$ cat src/rtl/control_sequencer.sv
// control_sequencer: fetch/exec1/exec2 control unit for the Harvard,
// non-pipelined CPU. Latches the opcode, decodes it into datapath strobes,
// stalls on data-memory ready, supports halt/restart and tracks call-stack
// depth with sticky overflow/underflow/illegal-opcode fault.
module control_sequencer #(
  parameter int OP_W        = 4,
  parameter int STACK_DEPTH = 4,
  parameter int SP_W        = $clog2(STACK_DEPTH + 1)
) (
  input  logic            clk,
  input  logic            rst_n,
  input  logic [OP_W-1:0] inst,
  input  logic            eq,
  input  logic            mem_ready,
  input  logic            run,
  output logic [2:0]      state,
  output logic            pc_inc,
  output logic            pc_load,
  output logic            stack_mux,
  output logic            push,
  output logic            pop,
  output logic            WrEn,
  output logic            e,
  output logic            acc_load,
  output logic            halted,
  output logic            fault,
  output logic [SP_W-1:0] sp_level
);

  typedef enum logic [2:0] {
    S_FETCH,
    S_EXEC1,
    S_EXEC2,
    S_HALT,
    S_FAULT
  } state_t;

  typedef enum logic [3:0] {
    OP_NOP,
    OP_JEQ,
    OP_STA,
    OP_JMP,
    OP_STP,
    OP_LDA,
    OP_JMS,
    OP_BBL,
    OP_LDR
  } op_t;

  state_t          cur;
  logic [OP_W-1:0] ir;
  op_t             op;
  logic            illegal;
  logic            overflow;
  logic            underflow;
  logic            stack_err;

  // Any set bit above the 4-bit opcode field makes the instruction illegal.
  if (OP_W > 4) begin : g_hi
    assign illegal = |ir[OP_W-1:4];
  end else begin : g_no_hi
    assign illegal = 1'b0;
  end

  // Decode the low opcode field of the instruction register.
  always_comb begin
    op = OP_NOP;
    casez (ir[3:0])
      4'b000?: op = OP_JEQ;
      4'b0010: op = OP_STA;
      4'b0011: op = OP_JMP;
      4'b0100: op = OP_STP;
      4'b0101: op = OP_LDA;
      4'b0110: op = OP_JMS;
      4'b0111: op = OP_BBL;
      4'b1110: op = OP_LDR;
      default: op = OP_NOP;
    endcase
  end

  assign overflow  = (op == OP_JMS) && (sp_level == SP_W'(STACK_DEPTH));
  assign underflow = (op == OP_BBL) && (sp_level == '0);
  assign stack_err = overflow || underflow;

  // One-hot phase indication; HALT and FAULT both read as all-zero.
  always_comb begin
    state = 3'b000;
    case (cur)
      S_FETCH: state = 3'b001;
      S_EXEC1: state = 3'b010;
      S_EXEC2: state = 3'b100;
      default: state = 3'b000;
    endcase
  end

  // Datapath strobes from current phase, latched opcode and live flags.
  always_comb begin
    pc_inc    = 1'b0;
    pc_load   = 1'b0;
    stack_mux = 1'b0;
    push      = 1'b0;
    pop       = 1'b0;
    WrEn      = 1'b0;
    e         = 1'b0;
    acc_load  = 1'b0;
    if (cur == S_EXEC1 && !illegal && !stack_err) begin
      case (op)
        OP_JMP: pc_load = 1'b1;
        OP_JEQ: begin
          pc_load = !eq;
          pc_inc  = eq;
        end
        OP_JMS: begin
          push    = 1'b1;
          pc_load = 1'b1;
        end
        OP_BBL: begin
          pop       = 1'b1;
          pc_load   = 1'b1;
          stack_mux = 1'b1;
        end
        OP_STA: begin
          WrEn   = 1'b1;
          pc_inc = mem_ready;
        end
        OP_LDA, OP_LDR: begin
          e      = 1'b1;
          pc_inc = 1'b1;
        end
        OP_STP:  ;
        default: pc_inc = 1'b1;
      endcase
    end else if (cur == S_EXEC2) begin
      e        = 1'b1;
      acc_load = mem_ready;
    end
  end

  // Sequencer, instruction register, stack depth and sticky status flags.
  always_ff @(posedge clk or negedge rst_n) begin
    if (!rst_n) begin
      cur      <= S_FETCH;
      ir       <= '0;
      sp_level <= '0;
      halted   <= 1'b0;
      fault    <= 1'b0;
    end else begin
      case (cur)
        S_FETCH: begin
          ir  <= inst;
          cur <= S_EXEC1;
        end
        S_EXEC1: begin
          if (illegal || stack_err) begin
            fault <= 1'b1;
            cur   <= S_FAULT;
          end else begin
            case (op)
              OP_LDA, OP_LDR: cur <= S_EXEC2;
              OP_STP: begin
                halted <= 1'b1;
                cur    <= S_HALT;
              end
              OP_STA: if (mem_ready) cur <= S_FETCH;
              OP_JMS: begin
                sp_level <= sp_level + SP_W'(1);
                cur      <= S_FETCH;
              end
              OP_BBL: begin
                sp_level <= sp_level - SP_W'(1);
                cur      <= S_FETCH;
              end
              default: cur <= S_FETCH;
            endcase
          end
        end
        S_EXEC2: if (mem_ready) cur <= S_FETCH;
        S_HALT: begin
          if (run) begin
            halted <= 1'b0;
            cur    <= S_FETCH;
          end
        end
        S_FAULT: cur <= S_FAULT;
        default: cur <= S_FAULT;
      endcase
    end
  end

endmodule

$ cat config.mk
export PLATFORM = ihp-sg13g2
export DESIGN_NAME = control_sequencer
export DESIGN_NICKNAME = d
export VERILOG_FILES = /design/src/rtl/control_sequencer.sv
export SDC_FILE = /design/constraint.sdc
export NUM_CORES = 1
export LEC_CHECK = 0
export BUFFER_PORTS_ARGS = -buffer_cell sg13g2_buf_1
export CAP_MARGIN = 0
export CORE_MARGIN = 25
export CORE_UTILIZATION = 33
export CTS_CLUSTER_SIZE = 7
export DETAILED_ROUTE_END_ITERATION = 12
export PLACE_DENSITY = 0.65
export SLEW_MARGIN = 40
export SYNTH_ARGS = -nofsm -noshare
export SYNTH_HDL_FRONTEND = slang
export SYNTH_SLANG_ARGS = --single-unit
export TNS_END_PERCENT = 1
$ cat constraint.sdc
create_clock -name clk -period 1 [get_ports clk]
set_clock_uncertainty 0.1 [all_clocks]
set_input_delay 0.2 -clock clk [delete_from_list [all_inputs] [get_ports clk]]
set_output_delay 0.2 -clock clk [all_outputs]
set_load 0.02 [all_outputs]
==> out/results.ini, run 1 <==
[layout]
register_area_um2=596.9
fillers=226
syn_to_final_growth_pct=45.93
layout-drive-gt1-share_pct=28.86
antennaDiodeCount=0
layout_commonest_cell=buf_1
most-common-layout-cells=buf_1 (44), buf_2 (19), o21ai_1 (8), dfrbpq_1 (7), nor2_1 (6)
multi_input_area_um2=725.8
nets=159

[power_and_ir_drop]
p_int_mw=1.744
seqPwrFrac_pct=38.7
p_sw_mw=0.9596
p_leak_nw=126.4
switching_share_pct=35.49
pwr_density_cell_nw_per_um2=1409
ir_drop_mv=14.72
comb_power_share_pct=54.9
total_power_mw=2.704
p_clk_share_pct=6.3

[routing]
wl_metal4_um=118
drt-total-wl_mm=3.213
ant_nets=0
drc=0
wirelength_metal2_mm=1.722
viasPerCell=5.396
routed-wl-metal3_mm=1.372
initialDrtViolationCount=52
drtPass1Iterations=4
via_count=804
detail_route.wl_per_cell_um=21.56

[synth]
syn_avg_cell_area_um2=15.30
synthesis.nets=95
syn_inst=86
syn_area_um2=1315
yosys_warnings=1
synth_ff_type=dfrbpq_1
synth_seq_cells=12
yosysSeqAreaShare_pct=44.69
yosysUniqueCellTypes=27

[placement]
dp_hpwl_mm=2.744
gp_congestion=0.5021
io_buffers=24

[worst_setup_path]
worst_setup_path_start_kind=register
startpoint=cur[0]$_DFFE_PN0P_
r2r-start=cur[0]$_DFFE_PN0P_
crit_required_ps=700
worst_path_largest_cell_delay_ps=210
r2r_slack_ps=-20
worstPathCellList=nor2b_2 > nand4_1 > nand2b_2 > nor2_1 > buf_2
cpMaxStageDelayCell=dfrbpq_2
crit_type=register to output pin
cp_data_arrival_time_ps=950
cp_max_fo=3
cp-end-kind=output pin

[clocking]
cts_buffer_depth=2
root_buffer=buf_2
cts_tree=built
cts_hold_buf=0
clk_pin_slew_worst_paths_ps=70
numClockSinks=12
h-tree-depth=1
clk_latency_ps=170
cts_buffers=3

[sta]
fin_crit_ps=1245
slew_headroom_pct=92.30
tns_ps=-2007
timing.final.max_slew_violations=0
tightest_slew_ps=193.2
finalHoldViolCount=0
fmax_ghz=0.8030
drv_fanout=0
worst_slack_ps=-245.4
hold_ws_ps=78.40
setup_viol=13
rsz0062_at_grt=yes
finalCritPeriodShare_pct=124.5

[die]
fp.dieW_um=113.1
dieArea_um2=12800
ios=25
placementRows=16
start_util_pct=34.86
die_h_um=113.1
n_tap_cell=0
coreArea_um2=3774

[status]
violations=setup timing
status=finished, violations left

[global_route]
track_usage_pct=3.599
grt_pass1_wl_mm=4.989
first_global_vias=797
grt_max_degree=8
antenna_found_initial=0
grt-ovfl-total=0

[run]
drv_cap=0

[min_path]
hp-start=inst[1]
min_path_type=input port to register

## registers in the layout, indices dropped and copies added, names as in the netlist
register,cells
fault,1
halted,1
sp_level,3
cur,3
ir,4
## cells by family (layout without fill, tap and decap cells)
group | after synthesis | in the layout | share of synthesized area [%]
and+or+nand+nor | 40 | 40 | 29.10
muxes | 4 | 4 | 5.517
xor gates and xnor gates | 3 | 3 | 3.310
AOI/OAI and AO/OA | 18 | 18 | 12.96
DFF | 12 | 12 | 44.69
buffers and inverters | 9 | 72 | 4.414
## path summary, 6_finish.rpt
| path | end | depth (start not counted) |
|---|---|---|
| worst max register to register | sp_level[1]$_DFFE_PN0P_ | 5 |
| min in group asynchronous | ir[1]$_DFFE_PN0P_ | 2 |
| worst min register to register | fault$_DFFE_PN0P_ | 1 |
| worst max-delay path | push | 5 |
| max in group asynchronous | sp_level[2]$_DFFE_PN0P_ | 2 |
| worst min-delay path | ir[1]$_DFFE_PN0P_ | 3 |
## routing by layer
layer	global-route usage [%]	up-vias	share of wire, %
Metal1	-	431	-
Metal2	9.324	341	54
Metal3	5.529	32	43
Metal4	0	0	3.7
Metal5	0	-	0
## what timing repair did
action | 4_1_cts | 5_1_grt
pin swaps | 2 | 4
setup endpoints to repair | 14 | 20
setup buffers | 1 | 0
resized for setup | 23 | 9
## worst max-delay path: cells and delay by family (launching register included)
family                 cells  cell delay [ps]
DFF                        1              210
buffers and inverters      1              110
and+or+nand+nor            4              460
## per-stage QoR
| step | utilization [%] | instances | instance area (um2) | worst slack (ps) |
|---|---|---|---|---|
| 2_1_floorplan | - | 86 | 1323 | -192.6 |
| 5_1_grt | 50.87 | 149 | 1920 | -323.7 |
| 3_3_place_gp | 46.25 | 144 | 1745 | -43.77 |
| 3_5_place_dp | 46.25 | 144 | 1745 | -137.4 |
| 4_1_cts | 49.66 | 149 | 1874 | -249.5 |
| 6_report | 50.87 | 149 | 1920 | -245.4 |
## layout make-up
class | instances | share of cell area (%)
flip-flops and latches | 12 | 31.10
repair buffers | 62 | 27.50
inverters | 6 | 1.796
multi-input cells | 65 | 37.81
clock buffers | 4 | 1.796
## synthesized netlist by cell type, drive strengths merged (4+ instances only)
| cell | instances | area share [%] |
|---|---|---|
| dfrbpq | 12 | 45 |
| nor2 | 9 | 5.2 |
| a21oi | 8 | 5.5 |
| o21ai | 8 | 5.5 |
| inv | 6 | 2.5 |
| nor2b | 6 | 4.4 |
| mux2 | 4 | 5.5 |
| nand2 | 4 | 2.2 |
## power by group through the flow
| stage | combinational (mW) | sequential [mW] | clock (mW) |
|---|---|---|---|
| 4_1_cts | 1.44 | 1.04 | 0.175 |
| 5_1_grt | 1.64 | 1.06 | 0.187 |
| 2_1_floorplan | 0.684 | 1.10 | 0 |
| 3_5_place_dp | 1.30 | 1.04 | 0 |
| 6_report | 1.49 | 1.05 | 0.172 |
| 3_3_place_gp | 1.26 | 1.03 | 0 |
Note: power is estimated with default switching activity, not from simulation.
==> inputs of run 2 (changes only) <==
--- a/config.mk
+++ b/config.mk
@@ -7,11 +7,15 @@
 export LEC_CHECK = 0
 export BUFFER_PORTS_ARGS = -buffer_cell sg13g2_buf_1
 export CAP_MARGIN = 0
+export CELL_PAD_IN_SITES_DETAIL_PLACEMENT = 0
+export CELL_PAD_IN_SITES_GLOBAL_PLACEMENT = 1
 export CORE_MARGIN = 25
 export CORE_UTILIZATION = 33
 export CTS_CLUSTER_SIZE = 7
 export DETAILED_ROUTE_END_ITERATION = 12
-export PLACE_DENSITY = 0.65
+export HOLD_SLACK_MARGIN = 0.12
+export PLACE_DENSITY = 0.79
+export SETUP_SLACK_MARGIN = 0.2
 export SLEW_MARGIN = 40
 export SYNTH_ARGS = -nofsm -noshare
 export SYNTH_HDL_FRONTEND = slang
==> run 2 against run 1 <==
  * Global-route usage increased by 0.20 points
  * Combinational power about the same
  * Sequential cell count unchanged
  * Largest cell class unchanged
  * Clock power about the same
  * First-iteration DRC count decreased by 33%
  * The run still ends with setup timing unresolved
==> out/results.ini, run 2 (synthesis gave the netlist of run 1 again) <==
[worst_setup_path]
ff2ff_path_depth=6
crit_type=register to output pin
cp_data_arrival_time_ps=930
worstPathCellList=nor2b_2 > nand4_1 > nand2b_2 > nor2_2 > buf_2
cp-end-kind=output pin
cpMaxStageDelayCell=dfrbpq_2
crit_required_ps=700
r2r_slack_ps=10
worst_setup_path_start_kind=register
cp_max_fo=3
worst_path_largest_cell_delay_ps=200

[routing]
ant_nets=0
detail_route.wl_per_cell_um=21.83
viasPerCell=5.086
drtPass1Iterations=4
drt-total-wl_mm=3.297
initialDrtViolationCount=35
drc=0
via_count=768

[status]
violations=setup timing
status=finished, violations left

[global_route]
grt_max_degree=9
first_global_vias=846
grt-ovfl-total=0
grt_pass1_wl_mm=5.292
track_usage_pct=3.795
antenna_found_initial=0

[die]
die_h_um=113.1
placementRows=16
ios=25
start_util_pct=34.86
dieArea_um2=12800
n_tap_cell=0
fp.dieW_um=113.1
coreArea_um2=3774

[clocking]
cts_tree=built
clk_latency_ps=170
clk_pin_slew_worst_paths_ps=70
numClockSinks=12
h-tree-depth=1
root_buffer=buf_2
cts_buffer_depth=2
cts_buffers=3

[min_path]
min_path_type=input port to register
hold_depth=4

[layout]
final_cells=151
layout_commonest_cell=buf_1
antennaDiodeCount=0
final_cell_area_um2=2019
syn_to_final_growth_pct=53.52
largest-register=ir
layout-drive-gt1-share_pct=37.09
largest_reg_flops=4
reg_top3=ir: 4 flops, cur: 3 flops, sp_level: 3 flops
nets=161
fin_util_pct=53.51
most-common-layout-cells=buf_1 (30), buf_2 (29), o21ai_1 (8), a21oi_1 (8), dfrbpq_2 (7)

[sta]
tightest_slew_ps=149.5
rsz0062_at_grt=yes
finalCritPeriodShare_pct=122.6
timing.final.max_slew_violations=0
fmax_ghz=0.8155
drv_fanout=0
finalHoldViolCount=0
setup_viol=11
worst_slack_ps=-226.3
fin_crit_ps=1226
tns_ps=-1899
slew_headroom_pct=94.04

[placement]
place_inst=142
dp_hpwl_mm=2.612
io_buffers=24
gp_congestion=0.5078
place_ws_ps=-104.2
dpl_cell_area_um2=1747

[power_and_ir_drop]
pwr_density_cell_nw_per_um2=1355
p_leak_nw=122.4
ir_drop_mv=12.48

[run]
drv_cap=0

[run 2: per-stage QoR]
stage | total power, mW | hold WS (ps)
after global placement | 2.289 | 190.6
after global routing | 2.928 | 189.9
after CTS | 2.689 | 198.6
after detailed placement | 2.318 | 203.8
final | 2.736 | 199.8
after floorplan | 1.782 | 195.6
[run 2: final timing paths]
kind / from / endpoint
min in group asynchronous: rst_n / ir[0]$_DFFE_PN0P_
max in group asynchronous: rst_n / sp_level[2]$_DFFE_PN0P_
worst max register to register: cur[1]$_DFFE_PN0P_ / cur[0]$_DFFE_PN0P_
worst max-delay path: cur[0]$_DFFE_PN0P_ / stack_mux
worst min-delay path: run / cur[0]$_DFFE_PN0P_
worst min register to register: fault$_DFFE_PN0P_ / fault$_DFFE_PN0P_
[run 2: power breakdown]
| group | internal [mW] | total (mW) | switching (mW) |
|---|---|---|---|
| Clock | 0.0712 | 0.170 | 0.0985 |
| Sequential | 0.948 | 1.05 | 0.0992 |
| Combinational | 0.749 | 1.52 | 0.770 |
[run 2: worst max-delay path, delay by kind of cell (launching register included)]
kind	cells	cell delay (ps)
AND/OR/NAND/NOR	4	440
flip-flops	1	200
buffers and inverters	1	110
[run 2: repair_timing]
action | 4_1_cts | 5_1_grt
hold endpoints to repair | 4 | 0
hold buffers | 4 | 0
pin swaps | 2 | 3
endpoints found under the setup margin | 28 | 28
resized for setup | 37 | 8
setup buffers | 1 | 0
[run 2: routing by layer]
layer / up-vias / routed length [um] / global-route usage (%)
Metal2: 329 / 1899 / 9.664
Metal1: 437 / - / -
Metal4: 0 / 12 / 0
Metal5: - / 0 / 0
Metal3: 2 / 1385 / 5.958
[run 2: area by class of cell]
type / count / area [um2]
Clock buffer: 4 / 34.47
Sequential cell: 12 / 600.6
Multi-Input combinational cell: 65 / 720.3
Timing Repair Buffer: 64 / 629.6
Inverter: 6 / 34.47
Fill cell: 218 / 1755
==> inputs of run 3 (changes only) <==
--- a/config.mk
+++ b/config.mk
@@ -16,6 +16,7 @@
 export HOLD_SLACK_MARGIN = 0.12
 export PLACE_DENSITY = 0.79
 export SETUP_SLACK_MARGIN = 0.2
+export SKIP_CTS_REPAIR_TIMING = 1
 export SLEW_MARGIN = 40
 export SYNTH_ARGS = -nofsm -noshare
 export SYNTH_HDL_FRONTEND = slang
==> run 3 against run 2 <==
  * The run still ends with setup timing unresolved
  * Non-clock buffer count grew 1
  * Sequential power is essentially flat
  * Register-to-register slack worse by 30 ps
  * Power shrank 2.2%
  * Global-route usage shrank 0.22 points
  * Hold slack about the same
  * Critical path depth is the same
  * Critical endpoint is now push
==> out/results.ini, run 3 (synthesis gave the netlist of run 1 again) <==
[global_route]
grt-ovfl-total=0
first_global_vias=818
grt_pass1_wl_mm=4.996
grt_max_degree=9
antenna_found_initial=0
track_usage_pct=3.574

[sta]
hold_ws_ps=199.8
drv_fanout=0
tightest_slew_ps=147.3
slew_headroom_pct=94.12
fin_crit_ps=1235
tns_ps=-1979
finalHoldViolCount=0
fmax_ghz=0.8098
worst_slack_ps=-234.9
rsz0062_at_grt=yes
timing.final.max_slew_violations=0
finalCritPeriodShare_pct=123.5
setup_viol=12

[clocking]
root_buffer=buf_2
cts_tree=built
cts_buffers=3
clk_latency_ps=170
h-tree-depth=1
cts_buffer_depth=2
numClockSinks=12
clk_pin_slew_worst_paths_ps=70

[layout]
nets=162
reg_top3=ir: 4 flops, cur: 3 flops, sp_level: 3 flops
fin_util_pct=52.60
antennaDiodeCount=0
layout-drive-gt1-share_pct=30.92
largest_reg_flops=4
fillers=218
largest-register=ir
most-common-layout-cells=buf_1 (41), buf_2 (21), o21ai_1 (8), a21oi_1 (7), dfrbpq_2 (7)
final_cells=152
syn_to_final_growth_pct=50.90
multi_input_area_um2=725.8
register_area_um2=600.6
layout_commonest_cell=buf_1
final_cell_area_um2=1985

[placement]
gp_congestion=0.5078
dpl_cell_area_um2=1747
place_inst=142
place_ws_ps=-104.2
io_buffers=24
dp_hpwl_mm=2.612

[die]
ios=25
die_h_um=113.1
coreArea_um2=3774
start_util_pct=34.86
dieArea_um2=12800
n_tap_cell=0
fp.dieW_um=113.1
placementRows=16

[power_and_ir_drop]
ir_drop_mv=11.27
total_power_mw=2.676
p_leak_nw=124.4
pwr_density_cell_nw_per_um2=1348

[routing]
via_count=765
initialDrtViolationCount=56
viasPerCell=5.033
routed-wl-metal3_mm=1.381
drt-total-wl_mm=3.287
ant_nets=0
detail_route.wl_per_cell_um=21.63
drtPass1Iterations=4
drc=0
wirelength_metal2_mm=1.863
wl_metal4_um=42

[min_path]
min_path_type=input port to async pin

[worst_setup_path]
cp_max_fo=3
worst_setup_path_start_kind=register
cp_data_arrival_time_ps=930
cp_num_buf_inv=1
worstPathCellList=nor2b_2 > nand4_1 > nand2b_2 > nor2_1 > buf_2
cp-end-kind=output pin
crit_type=register to output pin
crit_required_ps=700
cp_top_family=simple AND/OR/NAND/NOR gates
cpMaxStageDelayCell=dfrbpq_2
worst_path_largest_cell_delay_ps=210

[status]
violations=setup timing
status=finished, violations left

[run]
drv_cap=0

run 3: changes by cell type in the layout (fill, tap and decap cells not counted):
cell,before,now
a21oi_1,8,7
buf_2,29,21
nor2b_2,2,3
nor2b_1,4,3
buf_8,5,3
buf_1,30,41
nor2_1,5,6
a21oi_2,0,1
nor2_2,4,3
run 3: worst paths after layout:
kind | start | end | slack, ps | cells after the start
min in group clk | run | cur[0]$_DFFE_PN0P_ | 200 | 4
worst min-delay path | rst_n | ir[2]$_DFFE_PN0P_ | 200 | 1
worst max register to register | cur[0]$_DFFE_PN0P_ | sp_level[0]$_DFFE_PN0P_ | -20 | 6
max in group asynchronous | rst_n | sp_level[0]$_DFFE_PN0P_ | 470 | 2
worst max-delay path | cur[0]$_DFFE_PN0P_ | push | -230 | 5
worst min register to register | fault$_DFFE_PN0P_ | fault$_DFFE_PN0P_ | 220 | 1
run 3: routing by layer:
| layer | part of all wire, % | vias up | global-route usage [%] |
|---|---|---|---|
| Metal1 | - | 437 | - |
| Metal2 | 57 | 323 | 8.645 |
| Metal3 | 42 | 5 | 5.958 |
| Metal4 | 1.3 | 0 | 0 |
| Metal5 | 0 | - | 0 |
run 3: cell type report:
type / count / share of cell area, %
multi-input combinational: 65 / 36.56
clock buffer: 4 / 1.737
sequential: 12 / 30.26
timing repair buffer: 65 / 29.71
inverter: 6 / 1.737
run 3: worst register-to-register path, delay by kind of cell (launching register included):
kind          cells  stage delay [ps]
buf+inv           2              150
simple gates      3              370
flops             1              210
xor+xnor          1               80
run 3: power breakdown:
group	internal (mW)	switching, mW	total, mW
logic	0.699	0.754	1.45
registers	0.949	0.102	1.05
clock network	0.0713	0.0999	0.171
